## src/rtl/gate_pkg.sv

```systemverilog
`default_nettype none
// ============================================================================
//  Package     : gate_pkg
//  Description : Shared definitions for the two-input gate sweep checker.
//                Holds the sweep FSM state encoding and the golden 4-bit truth
//                tables for the common gates.
//                Truth-table bit i is the expected y for {a,b} = i.
//  Revision    : 1.0 - initial release
// ============================================================================
package gate_pkg;

    typedef enum logic [1:0] {
        ST_IDLE   = 2'd0,
        ST_SETTLE = 2'd1,
        ST_SAMPLE = 2'd2,
        ST_DONE   = 2'd3
    } gate_state_e;

    localparam logic [3:0] TT_AND  = 4'b1000;
    localparam logic [3:0] TT_OR   = 4'b1110;
    localparam logic [3:0] TT_XOR  = 4'b0110;
    localparam logic [3:0] TT_NAND = 4'b0111;
    localparam logic [3:0] TT_NOR  = 4'b0001;
    localparam logic [3:0] TT_XNOR = 4'b1001;

endpackage : gate_pkg
`default_nettype wire

```

## src/rtl/settle_timer.sv

```systemverilog
`default_nettype none
// ============================================================================
//  Module      : settle_timer
//  Description : 8-bit loadable down-counter that times the settle window.
//                It counts down to zero and then holds at zero until the next
//                load.
//  Ports       : clk        - rising-edge clock
//                rst        - synchronous active-high reset (count -> 0)
//                load       - load load_value on the next edge
//                load_value - value to load
//                zero       - count is zero
//  Revision    : 1.0 - initial release
// ============================================================================
module settle_timer (
    input  logic       clk,
    input  logic       rst,
    input  logic       load,
    input  logic [7:0] load_value,
    output logic       zero
);

    logic [7:0] r_count;

    always_ff @(posedge clk) begin
        if (rst) begin
            r_count <= 8'd0;
        end else if (load) begin
            r_count <= load_value;
        end else if (r_count != 8'd0) begin
            r_count <= r_count - 8'd1;
        end
    end

    assign zero = (r_count == 8'd0);

endmodule : settle_timer
`default_nettype wire

```

## src/rtl/gate_sweep_ctrl.sv

```systemverilog
`default_nettype none
// ============================================================================
//  Module      : gate_sweep_ctrl
//  Description : Drives the four {a,b} combinations onto a two-input gate.
//                Each vector is held SETTLE_CYCLES cycles before y is sampled.
//                The captured truth table is then compared against the golden
//                one latched at start.
//  Ports       : clk      - rising-edge clock
//                rst      - synchronous active-high reset
//                start    - sweep request, honoured only in IDLE
//                expected - golden truth table, latched on accepted start
//                dut_a    - gate input a (MSB of the vector index)
//                dut_b    - gate input b (LSB of the vector index)
//                dut_y    - gate output, combinational in dut_a/dut_b
//                busy     - sweep in progress, through the DONE cycle
//                done     - one-cycle pulse in DONE
//                pass     - result matched expected (valid after done)
//                result   - captured y per vector
//                mismatch - result XOR latched expected
//  Revision    : 1.0 - initial release
// ============================================================================
module gate_sweep_ctrl
    import gate_pkg::*;
#(
    parameter int SETTLE_CYCLES = 2
) (
    input  logic       clk,
    input  logic       rst,
    input  logic       start,
    input  logic [3:0] expected,
    output logic       dut_a,
    output logic       dut_b,
    input  logic       dut_y,
    output logic       busy,
    output logic       done,
    output logic       pass,
    output logic [3:0] result,
    output logic [3:0] mismatch
);

    // The timer runs from SETTLE_CYCLES-1 down to 0, so SETTLE lasts exactly
    // SETTLE_CYCLES cycles.
    localparam logic [7:0] c_load_value = 8'(SETTLE_CYCLES - 1);

    gate_state_e r_state;
    gate_state_e w_state_next;
    logic [1:0]  r_vec;
    logic [1:0]  r_ab;
    logic [3:0]  r_expected;
    logic [3:0]  r_result;
    logic [3:0]  r_mismatch;
    logic        r_pass;
    logic        w_load;
    logic        w_zero;

    settle_timer u_settle_timer (
        .clk        (clk),
        .rst        (rst),
        .load       (w_load),
        .load_value (c_load_value),
        .zero       (w_zero)
    );

    always_comb begin
        w_state_next = r_state;
        w_load       = 1'b0;
        case (r_state)
            ST_IDLE: begin
                if (start) begin
                    w_state_next = ST_SETTLE;
                    w_load       = 1'b1;
                end
            end
            ST_SETTLE: begin
                if (w_zero) begin
                    w_state_next = ST_SAMPLE;
                end
            end
            ST_SAMPLE: begin
                if (r_vec == 2'd3) begin
                    w_state_next = ST_DONE;
                end else begin
                    w_state_next = ST_SETTLE;
                    w_load       = 1'b1;
                end
            end
            ST_DONE: begin
                w_state_next = ST_IDLE;
            end
            default: begin
                w_state_next = ST_IDLE;
            end
        endcase
    end

    always_ff @(posedge clk) begin
        if (rst) begin
            r_state    <= ST_IDLE;
            r_vec      <= 2'd0;
            r_ab       <= 2'd0;
            r_expected <= 4'd0;
            r_result   <= 4'd0;
            r_mismatch <= 4'd0;
            r_pass     <= 1'b0;
        end else begin
            r_state <= w_state_next;
            case (r_state)
                ST_IDLE: begin
                    if (start) begin
                        r_expected <= expected;
                        r_result   <= 4'd0;
                        r_mismatch <= 4'd0;
                        r_pass     <= 1'b0;
                        r_vec      <= 2'd0;
                        r_ab       <= 2'd0;
                    end
                end
                ST_SAMPLE: begin
                    r_result[r_vec] <= dut_y;
                    // The last vector stays applied after the sweep ends.
                    if (r_vec != 2'd3) begin
                        r_vec <= r_vec + 2'd1;
                        r_ab  <= r_vec + 2'd1;
                    end
                end
                ST_DONE: begin
                    r_mismatch <= r_result ^ r_expected;
                    r_pass     <= (r_result == r_expected);
                end
                default: begin
                end
            endcase
        end
    end

    assign dut_a    = r_ab[1];
    assign dut_b    = r_ab[0];
    assign busy     = (r_state != ST_IDLE);
    assign done     = (r_state == ST_DONE);
    assign pass     = r_pass;
    assign result   = r_result;
    assign mismatch = r_mismatch;

endmodule : gate_sweep_ctrl
`default_nettype wire

```

## config.mk

```make
export PLATFORM = ihp-sg13g2
export DESIGN_NAME = gate_sweep_ctrl
export DESIGN_NICKNAME = d
export VERILOG_FILES = /design/src/rtl/gate_pkg.sv /design/src/rtl/settle_timer.sv /design/src/rtl/gate_sweep_ctrl.sv
export SDC_FILE = /design/constraint.sdc
export NUM_CORES = 1
export LEC_CHECK = 0
export ABC_AREA = 1
export CAP_MARGIN = 20
export CORE_UTILIZATION = 54
export DETAILED_ROUTE_END_ITERATION = 16
export DONT_BUFFER_PORTS = 1
export PLACE_DENSITY = 0.86
export SYNTH_ARGS = -nofsm -noshare
export SYNTH_HDL_FRONTEND = slang
export SYNTH_SLANG_ARGS = --single-unit
```

## constraint.sdc

```tcl
create_clock -name clk -period 0.8 [get_ports clk]
set_input_delay 0.12 -clock clk [delete_from_list [all_inputs] [get_ports clk]]
set_output_delay 0.12 -clock clk [all_outputs]
set_load 0.01 [all_outputs]
```

==> results of run 1 <==
==> cells in the mapped netlist (2+ instances only) <==
master / number / area (um2)
o21ai_1: 11 / 99.8
nor3_1: 6 / 54.4
buf_1: 2 / 14.5
nand2b_1: 2 / 18.1
nor2_1: 5 / 36.3
xnor2_1: 3 / 43.5
dfrbpq_1: 25 / 1220
inv_1: 18 / 98.0
nand2_2: 3 / 32.7
nand2_1: 23 / 167
xor2_1: 4 / 58.1
nand3_1: 6 / 54.4
and2_1: 2 / 18.1
a22oi_1: 2 / 21.7
a21oi_1: 19 / 172
==> logic make-up after synthesis <==
family,count (synthesis),synth area share
other cells,1,0.00332
flops,25,0.560
xor+xnor,7,0.0465
buf+inv,22,0.0589
compound gates,32,0.134
simple gates,51,0.197
==> per-stage QoR <==
step                power, uW  setup slack [ns]
floorplan                2820            -0.102
global placement         3170           -0.0139
detailed placement       3240           -0.0766
CTS                      3770           -0.0626
global route             4130            -0.176
finish                   3950            -0.108
==> power by group <==
group          internal (uW)  total [uW]  switching (uW)
Clock                    137         400             263
Sequential              1990        2080            86.7
Combinational            639        1460             825
==> layout by cell type (no fill, tap or decap), types with 3 or more instances in the layout <==
cell type and instances:
inv_2 3, nand3_1 6, xor2_1 4, tiehi 25
dfrbpq_2 3, dfrbpq_1 22, inv_1 17, nor3_2 4
a21oi_1 14, nor2_1 3, o21ai_1 11, nor2_2 3
buf_1 27, buf_8 3, buf_2 15, nand2_2 10
nand2_1 16, xnor2_1 3, a21oi_2 5, nor3_1 3
==> area by class of cell <==
| cell class | instances | area share |
|---|---|---|
| clock buffer | 5 | 0.0157 |
| clock inverter | 3 | 0.00564 |
| inverter | 19 | 0.0414 |
| multi-input combinational | 90 | 0.315 |
| sequential | 25 | 0.425 |
| tie | 25 | 0.0627 |
| timing repair buffer | 42 | 0.134 |
==> flip-flops by register name, summed over array words and instances, names as in the netlist <==
| signal | cells |
|---|---|
| mismatch | 4 |
| pass | 1 |
| r_ab | 2 |
| r_expected | 4 |
| r_state | 2 |
| result | 4 |
| u_settle_timer.r_count | 8 |
==> worst min-delay path by stage <==
stage,start,end,cells past startpoint
6_report,dut_y,result[1],2
5_1_grt,dut_y,result[1],2
4_1_cts,rst,r_state[0],1
3_5_place_dp,rst,r_state[0],1
3_3_place_gp,rst,u_settle_timer.r_count[0],1
2_1_floorplan,dut_y,result[1],2
==> critical path: stages, from the launching register on <==
cell and delay (ns):
dfrbpq_2 0.22, buf_2 0.08, nor2_2 0.11, nand2_1 0.09, nand2_1 0.07, buf_1 0.08, inv_1 0.05, nand2_1 0.04
a21oi_1 0.05
==> metal layers <==
layer / part of all wire / global-route usage / vias up
Metal1: - / - / 588
Metal2: 0.55 / 0.189 / 511
Metal3: 0.38 / 0.0874 / 52
Metal4: 0.067 / 0.00257 / 0
Metal5: 0 / 0 / -
==> what timing repair did <==
item,in CTS,in global routing
hold endpoints to repair,10,10
pin swaps,6,11
endpoints found under the setup margin,25,27
gates resized for setup,23,16
cloned,0,0
setup buffers,8,5
==> impl_metrics.yaml, run 1 <==
timing:
  final.setup.tns_ns: -1.75
  period_share: 1.13
  fanout_violations: 1
  finalHoldViolCount: 0
  rsz0062_at_grt: "yes"
  finClkSkew_ns: 0.0146
  setup_violations: 27
  timing.hold.ws_ns: 0.0361
  setup_ws_ns: -0.108
  report.final.slew_viol_count: 0
  tightest_slew_ns: 0.257
  fmax_mhz: 1100
  max_slew_margin: 0.898
  layout_min_cycle_time_ns: 0.908
drt:
  postRouteAntennaNets: 0
  drt_iter0_markers: 137
  avgViaCountPerCell: 5.51
  drt-metal2-wl_um: 2460
  wl_metal3_um: 1700
  route.detailed.wl_per_inst_um: 21.3
  drc: 0
  first_pass_iters: 4
  wl_metal4_um: 297
  wirelength_um: 4450
  vias: 1151
job:
  maxCapViolations: 0
cells_and_area:
  stdcell_area_mm2: 0.00289
  drive_above_1_share: 0.244
  nFillCells: 158
  final_cells: 209
  multi_input_area_um2: 913
  nets: 216
  utilization: 0.755
  syn_to_final_growth_pct: 32.4
  regArea_mm2: 0.00123
  antenna-diode-count: 0
floorplanning:
  ios: 21
  die_w_um: 98.6
  tap_cells: 0
  die_height_um: 98.6
  die-area_mm2: 0.00973
  start_util: 0.571
  core-area_mm2: 0.00383
  rows: 16
place:
  io_buffers: 0
  placed_area_mm2: 0.00259
  gp_congestion: 0.487
  dpl.cell_count: 190
  dp_hpwl_um: 3250
clocking:
  cts_tree: "built"
  htree_levels: 2
  clk_pin_slew_ns: 0.08
  root_buffer: "buf_2"
  clockBufferDepth: 2
  cts_inserted_buffers: 5
  clk_latency_ns: 0.21
  cts.sink_count: 25
power:
  p_leak_uw: 0.0775
  ir_drop_uv: 10800
  cellPowerDensity_mw_per_mm2: 1360
global_route:
  grt_pass1_wl_um: 6870
  grt_pass1_vias: 1066
  antenna_found_initial: 0
  grt_max_degree: 13
  grt_usage: 0.0665
  overflow: 0
synthesis:
  synth_seq_area_share: 0.560
  ys_warn_count: 1
  netlist_area_mm2: 0.00219
  avgSynthCellArea_um2: 15.8
  syn_inst: 138
  synth_seq_cells: 25
  synthFlopType: "dfrbpq_1"
  ys_types: 22
worst_setup_path:
  r2r-end: "r_ab[0]"
  path_class: "register to register"
  r2r_slack_ns: -0.11
  crit_path_end: "r_ab[0]"
  startpoint_type: "register"
  arrival_ns: 0.99
  r2r_cells: 8
  crit_required_ns: 0.88
  cp-end-kind: "register"
  crit_start: "r_state[0]"
  path_max_fanout: 5
  timing.rr.start: "r_state[0]"
outcome:
  status: "finished, violations left"
  violations: "max-fanout violations, negative setup slack"
hold_path:
  hp-class: "primary input to register"
(Power assumes the default switching activity.)
==> run 2, diff against run 1 <==
--- a/config.mk
+++ b/config.mk
@@ -7,10 +7,11 @@
 export LEC_CHECK = 0
 export ABC_AREA = 1
 export CAP_MARGIN = 20
-export CORE_UTILIZATION = 54
+export CORE_UTILIZATION = 55
+export CTS_BUF_LIST = sg13g2_buf_8
 export DETAILED_ROUTE_END_ITERATION = 16
 export DONT_BUFFER_PORTS = 1
-export PLACE_DENSITY = 0.86
+export PLACE_DENSITY = 0.87
 export SYNTH_ARGS = -nofsm -noshare
 export SYNTH_HDL_FRONTEND = slang
 export SYNTH_SLANG_ARGS = --single-unit
==> impl_metrics.yaml, run 2 (synthesis gave the netlist of run 1 again) <==
drt:
  wl_metal3_um: 1930
  vias: 1316
  drt_iter0_markers: 213
  top_layer_used: "Metal4"
  drt-metal2-wl_um: 2990
  postRouteAntennaNets: 0
  wl_metal4_um: 688
  route.detailed.wl_per_inst_um: 25.5
  first_pass_iters: 4
  avgViaCountPerCell: 5.98
  drc: 0
  wirelength_um: 5610
clocking:
  clockBufferDepth: 2
  root_buffer: "buf_8"
  cts.sink_count: 25
  htree_levels: 2
  clk_latency_ns: 0.14
  cts_inserted_buffers: 5
  clk_pin_slew_ns: 0.03
  cts_hold_buf: 0
  cts_tree: "built"
worst_setup_path:
  crit_chain: "inv_2 -> nand3_1 -> buf_2 -> buf_8 -> buf_8 -> o21ai_1 -> a21oi_1"
  r2r_cells: 7
  crit_required_ns: 0.81
  timing.rr.start: "r_state[0]"
  arrival_ns: 1.00
  cp-end-kind: "register"
  r2r-end: "r_expected[2]"
  crit_slowest_cell: "dfrbpq_2"
  path_max_fanout: 4
  path_delay_family: "buffers and inverters"
  crit_start: "r_state[0]"
  worst_path_largest_cell_delay_ns: 0.20
  crit_path_frequent_cell: "buf_8"
  path_class: "register to register"
  startpoint_type: "register"
  crit_buf_inv: 4
  r2r_slack_ns: -0.19
place:
  gp_congestion: 0.482
  dp_hpwl_um: 3120
  io_buffers: 0
  post-place-ws_ns: -0.0861
timing:
  finalHoldViolCount: 0
  fmax_mhz: 1010
  max_slew_margin: 0.931
  fanout_violations: 0
  report.final.slew_viol_count: 0
  setup_ws_ns: -0.189
  finClkSkew_ns: 0.00512
  rsz0062_at_grt: "yes"
  tightest_slew_ns: 0.174
  period_share: 1.24
  setup_violations: 25
  layout_min_cycle_time_ns: 0.989
power:
  power.total_uw: 4560
  p_leak_uw: 0.0686
  cellPowerDensity_mw_per_mm2: 1460
  ir_drop_uv: 10100
cells_and_area:
  final_common_cell: "buf_1"
  drive_above_1_share: 0.300
  nets: 227
  syn_to_final_growth_pct: 43.0
  max_flop_register: "u_settle_timer.r_count"
  largest_reg_flops: 8
  antenna-diode-count: 0
  final_cell_mix: "36 x buf_1, 25 x tiehi, 20 x dfrbpq_1"
floorplanning:
  rows: 16
  tap_cells: 0
  die_w_um: 98.1
  die-area_mm2: 0.00961
  start_util: 0.579
  die_height_um: 98.1
  ios: 21
  core-area_mm2: 0.00377
outcome:
  status: "finished, violations left"
  violations: "negative setup slack"
global_route:
  grt_pass1_wl_um: 7050
  overflow: 0
  antenna_found_initial: 0
  grt_pass1_vias: 1099
  grt_usage: 0.0696
  grt_max_degree: 13
hold_path:
  hold-path-cell-count: 1
  hold_end: "r_ab[0]"
  hold_start: "rst"
  hp-class: "primary input to register"
job:
  maxCapViolations: 0
## run 2: cell count changes in the layout (fill, tap and decap cells not counted), moves of 2 or more
cell and delta:
nand2_1 -6, buf_2 -4, dfrbpq_2 +2, buf_8 +8, a21oi_2 +5, buf_1 +9
a21oi_1 -5, nor3_1 +2, dfrbpq_1 -2, nor3_2 -2, nand2_2 +6
## run 2: worst max-delay path by stage
stage / endpoint / slack [ns] / cells after the start
after floorplan: u_settle_timer.r_count[0] / -0.10 / 6
after global placement: u_settle_timer.r_count[5] / -0.01 / 7
after detailed placement: result[3] / -0.09 / 6
after CTS: u_settle_timer.r_count[6] / -0.04 / 7
after global routing: r_expected[2] / -0.23 / 7
final: r_expected[2] / -0.19 / 7
## run 2: per-layer routing
metal | track usage | vias to the layer above
Metal2 | 0.207 | 605
Metal4 | 0.00208 | 0
Metal5 | 0 | -
Metal3 | 0.0859 | 104
Metal1 | - | 607
## run 2: repair_timing
item	4_1_cts	5_1_grt
setup endpoints to repair	25	27
resized for setup	16	41
pin swaps	3	18
cloned	0	0
setup buffers	10	14
## run 2: stage by stage
stage                     TNS, ns  hold WS (ns)  cell area [um2]   util  instances
after floorplan            -0.809         0.235             2380      -        162
after global placement    -0.0442         0.180             2590  0.686        191
after detailed placement   -0.909         0.183             2590  0.686        191
after CTS                  -0.272        0.0286             2840  0.751        209
after global routing        -3.85        0.0246             3130  0.828        220
final                       -2.45        0.0259             3130  0.828        220
## run 2: where the power goes
part           switching [uW]  internal (uW)  total [uW]
combinational             933            720        1650
clock                     316            473         789
sequential                104           2020        2120
total                    1350           3210        4560
## run 2: cell type report
class	count	area, um2
Clock buffer	5	118
Clock inverter	3	16.3
Fill cell	121	648
Inverter	19	125
Multi-Input combinational cell	90	949
Sequential cell	25	1230
Tie cell	25	181
Timing Repair Buffer	53	503
